$ cat config.mk
export PLATFORM = asap7
export DESIGN_NAME = bpsk_modulator
export DESIGN_NICKNAME = d
export VERILOG_FILES = /design/src/rtl/bpsk_modulator.sv
export SDC_FILE = /design/constraint.sdc
export NUM_CORES = 1
export LEC_CHECK = 0
export ABC_CLOCK_PERIOD_IN_PS = 774
export BUFFER_PORTS_ARGS = -buffer_cell BUFx2_ASAP7_75t_R
export CORE_AREA = 1 1 16 16.2
export CORNER = TC
export CTS_CLUSTER_DIAMETER = 50
export DETAILED_ROUTE_END_ITERATION = 12
export DIE_AREA = 0 0 17 17.2
export PLACE_DENSITY = 0.67
export SYNTH_ARGS = -nofsm -noshare
export SYNTH_HDL_FRONTEND = slang
export SYNTH_SLANG_ARGS = --single-unit
$ cat constraint.sdc
# times in ps, capacitances in fF
create_clock -name clk -period 774 [get_ports clk]
set_clock_uncertainty 20 [all_clocks]
set_input_delay 38.7 -clock clk [delete_from_list [all_inputs] [get_ports clk]]
set_output_delay 38.7 -clock clk [all_outputs]
set_load 2 [all_outputs]
$ cat src/rtl/bpsk_modulator.sv
// rtl/bpsk_modulator.sv - BPSK modulator: bit handshake, NCO sine carrier, +/-1 multiply, 2-stage output pipe
// Optional differential encoding of the bit stream when BPSK_DIFF_ENCODE_EN is defined.
module bpsk_modulator #(
  parameter int DATA_WIDTH         = 12,
  parameter int PHASE_WIDTH        = 24,
  parameter int LUT_ADDR_WIDTH     = 8,
  parameter int SAMPLES_PER_SYMBOL = 64
) (
  input  logic                         clk,
  input  logic                         rst,
  input  logic                         en,
  input  logic [PHASE_WIDTH-1:0]       fcw,
  input  logic                         bit_in,
  input  logic                         bit_valid,
  output logic                         bit_ready,
  output logic signed [DATA_WIDTH-1:0] dout,
  output logic                         dout_valid,
  output logic                         sym_strobe,
  output logic                         starve
);

  localparam int CNT_W     = $clog2(SAMPLES_PER_SYMBOL);
  localparam int LUT_DEPTH = 1 << LUT_ADDR_WIDTH;
  localparam logic [CNT_W-1:0] CNT_LAST = CNT_W'(SAMPLES_PER_SYMBOL - 1);

  typedef enum logic {IDLE, RUN} state_t;

  // Rounded half away from zero so the table is exactly symmetric and negation cannot overflow.
  function automatic logic signed [DATA_WIDTH-1:0] sine_entry(input int k);
    real amp;
    real ang;
    real v;
    amp = real'((1 << (DATA_WIDTH - 1)) - 1);
    ang = 2.0 * 3.14159265358979323846 * real'(k) / real'(LUT_DEPTH);
    v   = amp * $sin(ang);
    if (v >= 0.0) return DATA_WIDTH'($rtoi(v + 0.5));
    else          return DATA_WIDTH'(-$rtoi(0.5 - v));
  endfunction

  logic signed [DATA_WIDTH-1:0] sine_lut [LUT_DEPTH];

  for (genvar k = 0; k < LUT_DEPTH; k++) begin : g_lut
    assign sine_lut[k] = sine_entry(k);
  end

  state_t                       state_q, state_d;
  logic [CNT_W-1:0]             cnt_q, cnt_d;
  logic [PHASE_WIDTH-1:0]       phase_q, phase_d;
  logic                         sym_q, sym_d;
  logic                         s1_valid_q, s1_valid_d;
  logic signed [DATA_WIDTH-1:0] s1_sample_q, s1_sample_d;
  logic                         s1_sym_q, s1_sym_d;
  logic                         s1_first_q, s1_first_d;
  logic signed [DATA_WIDTH-1:0] dout_q, dout_d;
  logic                         dout_valid_q, dout_valid_d;
  logic                         sym_strobe_q, sym_strobe_d;
  logic                         starve_q, starve_d;

  logic gen;
  logic last;
  logic hs;
  logic coded_bit;

  assign gen       = (state_q == RUN) && en;
  assign last      = (cnt_q == CNT_LAST);
  assign bit_ready = (state_q == IDLE) || (gen && last);
  assign hs        = bit_valid && bit_ready;

`ifdef BPSK_DIFF_ENCODE_EN
  logic prev_q, prev_d;

  assign coded_bit = bit_in ^ prev_q;

  always_comb begin
    prev_d = prev_q;
    if (hs) prev_d = coded_bit;
  end

  always_ff @(posedge clk) begin
    if (rst) prev_q <= 1'b0;
    else     prev_q <= prev_d;
  end
`else
  assign coded_bit = bit_in;
`endif

  always_comb begin
    state_d  = state_q;
    cnt_d    = cnt_q;
    phase_d  = phase_q;
    sym_d    = sym_q;
    starve_d = starve_q;

    if (gen) begin
      phase_d = phase_q + fcw;
      if (!last) begin
        cnt_d = cnt_q + 1'b1;
      end else if (!hs) begin
        state_d  = IDLE;
        starve_d = 1'b1;
      end
    end

    if (hs) begin
      sym_d   = coded_bit;
      cnt_d   = '0;
      state_d = RUN;
    end
  end

  // LUT is addressed with the pre-increment phase; each sample carries its own symbol through the pipe.
  always_comb begin
    s1_valid_d   = gen;
    s1_sample_d  = sine_lut[phase_q[PHASE_WIDTH-1 -: LUT_ADDR_WIDTH]];
    s1_sym_d     = sym_q;
    s1_first_d   = (cnt_q == '0);

    dout_d       = '0;
    dout_valid_d = s1_valid_q;
    sym_strobe_d = s1_valid_q && s1_first_q;
    if (s1_valid_q) dout_d = s1_sym_q ? -s1_sample_q : s1_sample_q;
  end

  always_ff @(posedge clk) begin
    if (rst) begin
      state_q      <= IDLE;
      cnt_q        <= '0;
      phase_q      <= '0;
      sym_q        <= 1'b0;
      s1_valid_q   <= 1'b0;
      s1_sample_q  <= '0;
      s1_sym_q     <= 1'b0;
      s1_first_q   <= 1'b0;
      dout_q       <= '0;
      dout_valid_q <= 1'b0;
      sym_strobe_q <= 1'b0;
      starve_q     <= 1'b0;
    end else begin
      state_q      <= state_d;
      cnt_q        <= cnt_d;
      phase_q      <= phase_d;
      sym_q        <= sym_d;
      s1_valid_q   <= s1_valid_d;
      s1_sample_q  <= s1_sample_d;
      s1_sym_q     <= s1_sym_d;
      s1_first_q   <= s1_first_d;
      dout_q       <= dout_d;
      dout_valid_q <= dout_valid_d;
      sym_strobe_q <= sym_strobe_d;
      starve_q     <= starve_d;
    end
  end

  assign dout       = dout_q;
  assign dout_valid = dout_valid_q;
  assign sym_strobe = sym_strobe_q;
  assign starve     = starve_q;

endmodule

==> results of run 1 <==
final cells by class:
cell class                 instances  area [sq um]
sequential                        62          18.2
inverter                          72          3.21
clock inverter                     4         0.394
fill                            1218           114
multi-input combinational        769          80.9
clock buffer                      12          1.76
timing repair buffer              60          4.51
tap                              112          3.27
routing by layer:
metal	up-vias	part of all wire, %
M3	747	46
M7	-	0
M1	3498	-
M5	0	2.1
M6	0	0
M4	46	15
M2	4838	37
synth_stat cells, drive strengths merged:
master,n
OA31,1
AND2,78
OA221,1
AO22,15
AO211,1
AO222,2
NOR3,3
OA222,3
AOI22,6
OA22,2
AOI211,7
AO21,143
INV,72
OA211,49
OAI21,34
AOI221,1
OR5,1
NAND3,3
AOI21,38
AND4,14
AO32,11
AO221,21
OR2,22
AND5,2
FA,1
MAJ,8
XOR2,10
BUF,75
NOR2,30
AND3,48
OR4,7
DFFHQN,62
OA21,42
OR3,54
NAND2,69
XNOR2,37
OAI22,3
OA33,2
state kept, by name, indices dropped and copies added (netlist names):
name and flops:
dout_valid 1, dout_valid_d 1, starve 1, s1_first_q 1
dout 12, state_q 1, sym_strobe 1, s1_sym_d 1
phase_q 24, s1_sample_q 12, cnt_q 6, s1_sym_q 1
stage by stage:
step / total power, W / hold WS [ps] / cell area, sq um / util, % / cells
global route: 0.000414 / 1.09 / 112 / 49.6 / 1091
detailed placement: 0.000314 / 33.9 / 109 / 48.4 / 1068
CTS: 0.000400 / 0.614 / 112 / 49.6 / 1090
floorplan: 0.000293 / 23.5 / 108 / - / 978
global placement: 0.000314 / 33.5 / 109 / 48.4 / 1068
finish: 0.000402 / 3.22 / 112 / 49.6 / 1091
logic make-up (layout without fill, tap and decap cells):
logic type,after synthesis,after routing
AO/OA/AOI/OAI,382,382
XOR/XNOR,47,47
flip-flops,62,62
AND/OR/NAND/NOR,331,331
adder cells (fa/ha/maj),9,9
buffers and inverters,147,148
how the worst min path moves through the flow:
stage,from,to,slack (ps),cells past startpoint
floorplan,en,dout_valid_d,23,1
global placement,starve,starve,34,1
detailed placement,starve,starve,34,1
CTS,bit_in,s1_sym_d,0.6,3
global route,fcw[0],phase_q[0],1,4
finish,bit_valid,starve,3,4
power breakdown:
part | switching (W) | total (W) | internal (W)
registers | 0.0000133 | 0.000120 | 0.000106
logic | 0.000100 | 0.000194 | 0.0000932
clock network | 0.0000413 | 0.0000888 | 0.0000475
cell usage in the layout, fill, tap and decap left out, types with 10 or more instances in the layout:
cell	count
AND2x2	78
AND3x1	48
AND4x1	14
AO21x1	143
AO221x1	20
AO22x1	15
AO32x1	11
AOI21x1	38
BUFx2	51
DFFHQNx1	57
INVx1	68
NAND2x1	69
NOR2x1	30
OA211x2	49
OA21x2	42
OAI21x1	34
OR2x2	22
OR3x1	54
XNOR2x2	35
XOR2x2	10
worst min-delay path, stage by stage:
cell and delay, ps:
BUFx2 13, BUFx2 21, OR4x1 20, AOI21x1 9
==> flow_metrics.env, run 1 <==
export IMPL_cts_root_buf="BUFx4"
export IMPL_critPathBufInv=1
export IMPL_nets=1004
export IMPL_worstPathCellList="INVx2, OA211x2, AO21x1, AOI221x1, OAI21x1, OA211x2, OR4x1, NAND2x1"
export IMPL_synthSimpleGateAreaFrac_pct=27.8
export IMPL_yosysWarnings=1
export IMPL_grt_pass1_wl_mm=4.02
export IMPL_worst_path_max_fanout=33
export IMPL_ctsResizeCount=0
export IMPL_die_w_um=17
export IMPL_crit_family="compound AO/OA/AOI/OAI gates"
export IMPL_drive_above_1_share_pct=35.1
export IMPL_grt_total_usage_pct=10.6
export IMPL_grt_max_degree=70
export IMPL_synth_comb_area_leader="compound AO/OA/AOI/OAI gates"
export IMPL_cp_end_kind="flip-flop"
export IMPL_io_buffers=44
export IMPL_path_clk_slew_ps=24
export IMPL_cts_sinks=62
export IMPL_worstReg2RegStart="phase_q[17]"
export IMPL_holdBufCountCts=6
export IMPL_die_h_um=17.2
export IMPL_ys_top_cells_by_area="DFFHQNx1 (17%), AO21x1 (12%), AND2x2 (6.3%)"
export IMPL_dr_wl_m4_um=402
export IMPL_cts_tree="built"
export IMPL_avgSynthCellArea_sq_um=0.110
export IMPL_wl_m3_mm=1.18
export IMPL_synth_nets=1008
export IMPL_power_density_mw_per_mm2=3580
export IMPL_slowest_delay_ps=120
export IMPL_tns_ps=0
export IMPL_die_area_sq_um=292
export IMPL_r2r_end="phase_q[19]"
export IMPL_maxSlewViolCount=0
export IMPL_finalSetupViolCount=0
export IMPL_cpMostUsedCell="OA211x2"
export IMPL_use_m3_pct=19.5
export IMPL_synth_top_area_cell="DFFHQNx1"
export IMPL_num_rows=56
export IMPL_clock_fmax_mhz=2080
export IMPL_cp_start_kind="flip-flop"
export IMPL_grt_busiest_layer="M2"
export IMPL_wl_mm=2.60
export IMPL_p_leak_nw=104
export IMPL_drv_cap=0
export IMPL_hpwl_mm=1.82
export IMPL_grt_overflow_total=0
export IMPL_use_m2_pct=26.7
export IMPL_reg2reg_depth=8
export IMPL_gp_congestion=0.607
export IMPL_floorplan_core_area_sq_um=226
export IMPL_crit_end="phase_q[19]"
export IMPL_drt_iter0_drc=246
export IMPL_synthToLayoutAreaGrowth_pct=4.07
export IMPL_wl_per_cell_um=2.38
export IMPL_initial_core_util_pct=47.7
export IMPL_cts_made_buffers=9
export IMPL_via_per_inst=8.37
export IMPL_setup_ws_ps=293
export IMPL_worstPathArrival_ps=516
export IMPL_ys_seq_area_share_pct=16.8
export IMPL_wl_m2_um=956
export IMPL_cts_setup_buffers=0
export IMPL_ir_drop_mv=1.26
export IMPL_outcome="completed"
export IMPL_ant_nets=0
export IMPL_crit_start="phase_q[17]"
export IMPL_grt_pass1_vias=7809
export IMPL_diodes=0
export IMPL_synth_area_sq_um=108
export IMPL_period_share_pct=62.2
export IMPL_synth_compound_area_share_pct=39.1
export IMPL_netlist_instances=978
export IMPL_ys_ff_latch=62
export IMPL_dr_total_vias=9129
export IMPL_hp_class="input port to flip-flop"
export IMPL_critical_path_depth=8
export IMPL_cts_path_max_buffers=2
export IMPL_synth_xor_xnor_area_share_pct=7.02
export IMPL_synth_fa_ha_area_share_pct=1.16
export IMPL_worst_pin_slew_ps=239
export IMPL_crit_path_top_delay_cell="DFFHQNx2"
export IMPL_io_pins=45
export IMPL_r2r_setup_slack_ps=293
export IMPL_use_m4_pct=3.45
export IMPL_rsz0062_at_grt="no"
export IMPL_dp_slack_ps=294
export IMPL_period_needed_ps=481
export IMPL_required_ps=809
export IMPL_max_slew_margin_pct=25.4
export IMPL_clock_latency_ps=66
export IMPL_cts_max_level=3
export IMPL_drcViolationCount=0
export IMPL_crit_type="flip-flop to flip-flop"
export IMPL_dr_pass1_iters=4
export IMPL_ys_types=46
export IMPL_synth_top_area_share_pct=16.8
export IMPL_hold_viol=0
(Power assumes the default switching activity.)
==> run 2, diff against run 1 <==
--- a/config.mk
+++ b/config.mk
@@ -5,7 +5,7 @@
 export SDC_FILE = /design/constraint.sdc
 export NUM_CORES = 1
 export LEC_CHECK = 0
-export ABC_CLOCK_PERIOD_IN_PS = 774
+export ABC_CLOCK_PERIOD_IN_PS = 444
 export BUFFER_PORTS_ARGS = -buffer_cell BUFx2_ASAP7_75t_R
 export CORE_AREA = 1 1 16 16.2
 export CORNER = TC
==> constraint.sdc (replaced) <==
# times in ps, capacitances in fF
create_clock -name clk -period 444 [get_ports clk]
set_clock_uncertainty 20 [all_clocks]
set_input_delay 22.2 -clock clk [delete_from_list [all_inputs] [get_ports clk]]
set_output_delay 22.2 -clock clk [all_outputs]
set_load 2 [all_outputs]
==> run 2 against run 1 <==
Compared with the run above: via count rose by 1.9%; sequential share of layout area fell by 0.55 points; total power rose by 82%; count of clock-buffer cells in the layout rose by 1; design area rose by 3.5%; combinational power rose by 85%; sequential power rose by 66%; largest power group unchanged; highest routed layer unchanged.
==> flow_metrics.env, run 2 (synthesized netlist as in run 1, its figures left out) <==
export IMPL_outcome="completed"
export IMPL_worstPathArrival_ps=444
export IMPL_cts_tree="built"
export IMPL_hp_class="input port to flip-flop"
export IMPL_clock_fmax_mhz=2430
export IMPL_worst_pin_slew_ps=174
export IMPL_crit_type="flip-flop to flip-flop"
export IMPL_ir_drop_mv=2.14
export IMPL_cts_max_level=3
export IMPL_regMostFlops="phase_q"
export IMPL_finalSetupViolCount=0
export IMPL_io_pins=45
export IMPL_drt_iter0_drc=270
export IMPL_worstPathCellList="NOR2x1, FAx1, INVx1, MAJx2, AO211x2, AO32x1, AO221x2, NAND3x2, AND5x1, OR4x2"
export IMPL_required_ps=476
export IMPL_worstReg2RegStart="phase_q[0]"
export IMPL_cts_root_buf="BUFx4"
export IMPL_worst_path_max_fanout=4
export IMPL_cp_end_kind="flip-flop"
export IMPL_nets=1039
export IMPL_cts_made_buffers=9
export IMPL_slowest_delay_ps=68
export IMPL_path_clk_slew_ps=25
export IMPL_cts_path_max_buffers=2
export IMPL_grt_max_degree=68
export IMPL_num_rows=56
export IMPL_diodes=0
export IMPL_grt_total_usage_pct=10.7
export IMPL_grt_pass1_wl_mm=4.09
export IMPL_tns_ps=0
export IMPL_die_area_sq_um=292
export IMPL_via_per_inst=8.26
export IMPL_power_density_mw_per_mm2=6290
export IMPL_drive_above_1_share_pct=37.4
export IMPL_drcViolationCount=0
export IMPL_setup_ws_ps=31.7
export IMPL_wl_mm=2.63
export IMPL_r2r_end="phase_q[20]"
export IMPL_io_buffers=44
export IMPL_cp_start_kind="flip-flop"
export IMPL_period_needed_ps=412
export IMPL_r2r_setup_slack_ps=32
export IMPL_p_leak_nw=111
export IMPL_grt_pass1_vias=7998
export IMPL_crit_path_top_delay_cell="DFFHQNx1"
export IMPL_hold_viol=0
export IMPL_max_slew_margin_pct=45.6
export IMPL_layout_common_cells="AO21x1 (143), AND2x2 (78), NAND2x1 (69), BUFx2 (69), INVx1 (68)"
export IMPL_ant_nets=0
export IMPL_reg2reg_depth=10
export IMPL_synthToLayoutAreaGrowth_pct=7.77
export IMPL_drv_cap=0
export IMPL_die_w_um=17
export IMPL_gp_congestion=0.631
export IMPL_floorplan_core_area_sq_um=226
export IMPL_hpwl_mm=1.91
export IMPL_dr_pass1_iters=4
export IMPL_largest_register_ffs=24
export IMPL_crit_end="phase_q[20]"
export IMPL_dr_total_vias=9298
export IMPL_final_common_cell="AO21x1"
export IMPL_initial_core_util_pct=47.7
export IMPL_rsz0062_at_grt="no"
export IMPL_maxSlewViolCount=0
export IMPL_crit_start="phase_q[0]"
export IMPL_period_share_pct=92.9
export IMPL_place_area_sq_um=112
export IMPL_fin_area_sq_um=116
export IMPL_wl_per_cell_um=2.34
export IMPL_clock_latency_ps=65
export IMPL_fillers=1206
export IMPL_dp_slack_ps=38.8
export IMPL_grt_overflow_total=0
export IMPL_die_h_um=17.2
export IMPL_cts_sinks=62
## run 2: how the worst min path moves through the flow
stage,cells past startpoint,end,from,slack [ps]
after CTS,4,phase_q[15],fcw[15],0.6
final,4,phase_q[15],fcw[15],3
after detailed placement,2,dout_valid_d,en,34
after global routing,4,s1_sym_d,bit_in,0.3
after floorplan,1,dout_valid_d,en,7
after global placement,2,dout_valid_d,en,33
## run 2: area by class of cell
class | instances | area (sq um) | share of cell area (%)
multi-input cells | 769 | 80.9 | 69.6
flip-flops and latches | 62 | 18.2 | 15.6
repair buffers | 95 | 7.95 | 6.84
well taps | 112 | 3.27 | 2.81
inverters | 72 | 3.21 | 2.76
clock buffers | 13 | 2.20 | 1.90
clock inverters | 3 | 0.496 | 0.427
## run 2: through the flow
| stage | hold slack (ps) | power [W] | util, % | cells |
|---|---|---|---|---|
| floorplan | 6.98 | 0.000511 | - | 978 |
| global placement | 33.0 | 0.000555 | 49.4 | 1085 |
| detailed placement | 33.5 | 0.000555 | 49.4 | 1085 |
| CTS | 0.551 | 0.000728 | 51.4 | 1126 |
| global route | 0.253 | 0.000752 | 51.4 | 1126 |
| finish | 3.05 | 0.000731 | 51.4 | 1126 |
## run 2: repair_timing
action                    4_1_cts  5_1_grt
hold endpoints to repair       30        0
hold buffers                   25        0
resized for setup               0        0
setup buffers                   0        0
## run 2: per-layer routing
| layer | vias up | wire length, um | GRT usage, % |
|---|---|---|---|
| M1 | 3568 | - | - |
| M2 | 4963 | 1010 | 27.0 |
| M3 | 713 | 1250 | 20.6 |
| M4 | 54 | 312 | 2.49 |
| M5 | 0 | 53 | 2.34 |
| M6 | 0 | 0 | 0 |
| M7 | - | 0 | 0 |
## run 2: worst max-delay path, delay by kind of cell, from the launching register on
family          cells  cell delay [ps]
compound gates      3              118
simple gates        4              111
flops               1               68
fa+ha+maj           2               63
buf+inv             1               19
## run 2: report_power, final
part / internal (W) / switching (W) / total, W
logic: 0.000170 / 0.000188 / 0.000358
clock network: 0.000104 / 0.0000702 / 0.000174
registers: 0.000185 / 0.0000138 / 0.000199
==> run 3, diff against run 2 <==
==> config.mk (replaced) <==
export PLATFORM = asap7
export DESIGN_NAME = bpsk_modulator
export DESIGN_NICKNAME = d
export VERILOG_FILES = /design/src/rtl/bpsk_modulator.sv
export SDC_FILE = /design/constraint.sdc
export NUM_CORES = 1
export LEC_CHECK = 0
export ABC_AREA = 1
export ABC_CLOCK_PERIOD_IN_PS = 370
export BUFFER_PORTS_ARGS = -buffer_cell BUFx2_ASAP7_75t_R
export CORE_AREA = 1 1 15.8 16
export CORNER = TC
export CTS_CLUSTER_DIAMETER = 50
export DETAILED_ROUTE_END_ITERATION = 12
export DIE_AREA = 0 0 16.8 17
export HOLD_SLACK_MARGIN = 8.0
export PLACE_DENSITY = 0.7
export SYNTH_ARGS = -nofsm -noshare
export SYNTH_HDL_FRONTEND = slang
export SYNTH_SLANG_ARGS = --single-unit
==> constraint.sdc (replaced) <==
# times in ps, capacitances in fF
create_clock -name clk -period 370 [get_ports clk]
set_clock_uncertainty 20 [all_clocks]
set_input_delay 18.5 -clock clk [delete_from_list [all_inputs] [get_ports clk]]
set_output_delay 18.5 -clock clk [all_outputs]
set_load 2 [all_outputs]
==> run 3 against run 2 <==
Compared with the run above: clock power shrank 11%; routed wire length down 11%; sequential power grew 16%; highest routed layer unchanged; non-clock buffer count is 5 higher; flip-flop and latch count unchanged; design area decreased by 1.1%.
==> flow_metrics.env, run 3 <==
export IMPL_cts_max_level=3
export IMPL_power_switching_w=0.000302
export IMPL_io_pins=45
export IMPL_grt_pass1_vias=7525
export IMPL_crit_type="flip-flop to flip-flop"
export IMPL_die_w_um=16.8
export IMPL_maxSlewViolCount=0
export IMPL_diodes=0
export IMPL_ys_types=39
export IMPL_grt_pass1_wl_mm=3.70
export IMPL_switching_share_pct=40.8
export IMPL_cpMostUsedCell="NOR2x1"
export IMPL_die_h_um=17
export IMPL_crit_path_top_delay_cell="DFFHQNx1"
export IMPL_drcViolationCount=0
export IMPL_regMostFlops="phase_q"
export IMPL_drive_above_1_share_pct=27.3
export IMPL_wl_per_cell_um=2.00
export IMPL_cts_root_buf="BUFx4"
export IMPL_synth_fa_ha_area_share_pct=0.317
export IMPL_largest_register_ffs=24
export IMPL_period_needed_ps=346
export IMPL_hold_viol=0
export IMPL_synth_nets=1014
export IMPL_wl_mm=2.34
export IMPL_layout_common_cells="INVx1 (127), NAND2x1 (123), AO21x1 (109)"
export IMPL_power_density_mw_per_mm2=6450
export IMPL_cts_made_buffers=9
export IMPL_cts_tree="built"
export IMPL_p_int_w=0.000439
export IMPL_rsz0062_at_grt="no"
export IMPL_io_buffers=44
export IMPL_ant_nets=0
export IMPL_grt_total_usage_pct=10.0
export IMPL_synth_top_area_cell="DFFHQNx1"
export IMPL_synth_comb_area_leader="compound AO/OA/AOI/OAI gates"
export IMPL_nets=1087
export IMPL_synth_top_area_share_pct=17.1
export IMPL_num_rows=55
export IMPL_worst_path_max_fanout=18
export IMPL_multiInputGateArea_sq_um=77.1
export IMPL_setup_ws_ps=23.7
export IMPL_yosysWarnings=1
export IMPL_die_area_sq_um=286
export IMPL_dr_total_vias=8331
export IMPL_required_ps=407
export IMPL_synth_area_sq_um=106
export IMPL_synthFlopType="DFFHQNx1"
export IMPL_critPathBufInv=3
export IMPL_grt_max_degree=47
export IMPL_initial_core_util_pct=48.3
export IMPL_p_leak_nw=101
export IMPL_seq_power_share_pct=31.0
export IMPL_synth_compound_area_share_pct=33.5
export IMPL_clock_fmax_mhz=2890
export IMPL_final_common_cell="INVx1"
export IMPL_seqCellArea_sq_um=18.1
export IMPL_cp_end_kind="flip-flop"
export IMPL_slowest_delay_ps=56
export IMPL_path_clk_slew_ps=24
export IMPL_cts_path_max_buffers=2
export IMPL_synth_xor_xnor_area_share_pct=6.68
export IMPL_avgSynthCellArea_sq_um=0.107
export IMPL_fillers=1221
export IMPL_drt_iter0_drc=183
export IMPL_async_flop_share_pct=0
export IMPL_ys_ff_latch=62
export IMPL_outcome="completed"
export IMPL_grt_overflow_total=0
export IMPL_worst_pin_slew_ps=117
export IMPL_period_share_pct=93.6
export IMPL_worstPathCellList="BUFx6f, INVx5, NAND2x1, INVx1, OR3x1, NAND3x1, OA21x2, NOR2x1, NOR2x1, OAI21x1"
export IMPL_comb_power_share_pct=48.0
export IMPL_yosys_top_cells_count="INVx1 (127), NAND2x1 (123), AO21x1 (109)"
export IMPL_drv_cap=0
export IMPL_gp_congestion=0.627
export IMPL_dp_slack_ps=27.4
export IMPL_hp_class="input port to flip-flop"
export IMPL_ir_drop_mv=2.09
export IMPL_crit_family="simple AND/OR/NAND/NOR gates"
export IMPL_dr_pass1_iters=3
export IMPL_netlist_instances=984
export IMPL_pwr_share_clk_pct=21.0
export IMPL_max_slew_margin_pct=63.6
export IMPL_synthSimpleGateAreaFrac_pct=32.5
export IMPL_ys_seq_area_share_pct=17.1
export IMPL_finalSetupViolCount=0
export IMPL_cp_start_kind="flip-flop"
export IMPL_clock_latency_ps=63
export IMPL_via_per_inst=7.11
export IMPL_tns_ps=0
export IMPL_worstPathArrival_ps=383
export IMPL_r2r_setup_slack_ps=24
export IMPL_ys_top_cells_by_area="DFFHQNx1 (17%), AOI21x1 (11%), NAND2x1 (10%)"
export IMPL_synthToLayoutAreaGrowth_pct=8.70
export IMPL_yosysMostFrequentCell="INVx1"
export IMPL_cts_sinks=62
export IMPL_hpwl_mm=1.87
export IMPL_floorplan_core_area_sq_um=219
run 3: kinds of logic (layout without fill, tap and decap cells):
family | Yosys count | in the layout
buf+inv | 183 | 260
fa+ha+maj | 2 | 2
flops | 62 | 62
compound gates | 334 | 334
simple gates | 359 | 359
xor+xnor | 44 | 44
run 3: power by group through the flow:
stage / Clock (W) / Sequential [W] / Combinational [W]
2_1_floorplan: 0 / 0.000235 / 0.000308
3_3_place_gp: 0 / 0.000238 / 0.000347
3_5_place_dp: 0 / 0.000238 / 0.000346
4_1_cts: 0.000157 / 0.000230 / 0.000353
5_1_grt: 0.000165 / 0.000231 / 0.000369
6_report: 0.000155 / 0.000230 / 0.000356
run 3: timing repair:
action                                 in CTS  in global routing
gates resized for setup                     0                  0
setup buffers                               0                  0
endpoints found under the hold margin      37                  2
hold buffers                               30                  2
run 3: metal layers:
| layer | up-vias | share of wire, % | wire, um | GRT usage (%) |
|---|---|---|---|---|
| M1 | 3337 | - | - | - |
| M2 | 4422 | 37 | 860 | 23.3 |
| M3 | 519 | 49 | 1150 | 20.6 |
| M4 | 53 | 12 | 292 | 2.94 |
| M5 | 0 | 1.8 | 42 | 1.80 |
| M6 | 0 | 0 | 0 | 0 |
| M7 | - | 0 | 0 | 0 |
run 3: path summary, 6_finish.rpt:
path / startpoint / endpoint / cells after the start
worst max-delay path: phase_q[18] / s1_sample_q[3] / 10
worst min-delay path: fcw[20] / phase_q[20] / 6
worst min register to register: s1_first_q / sym_strobe / 1
worst max register to register: phase_q[18] / s1_sample_q[3] / 10
run 3: area by class of cell:
cell class / instances / area share, %
multi-input cells: 739 / 67.1
repair buffers: 100 / 6.96
well taps: 110 / 2.79
inverters: 145 / 5.87
flip-flops and latches: 62 / 15.8
clock buffers: 13 / 1.36
clock inverters: 2 / 0.127
run 3: per-stage QoR:
step	cells	utilization (%)	cell area, sq um	hold WS, ps	power (W)
after detailed placement	1124	50.6	111	26.6	0.000584
after global routing	1171	52.4	115	8.11	0.000765
final	1171	52.4	115	9.55	0.000741
after CTS	1169	52.4	115	8.02	0.000739
after floorplan	984	-	106	6.44	0.000544
after global placement	1124	50.6	111	26.8	0.000584
run 3: worst min-delay path, cell delays in order:
cell     delay, ps
BUFx2           13
BUFx2           18
XNOR2x2         28
INVx1           10
AOI21x1         12
AOI21x1          9
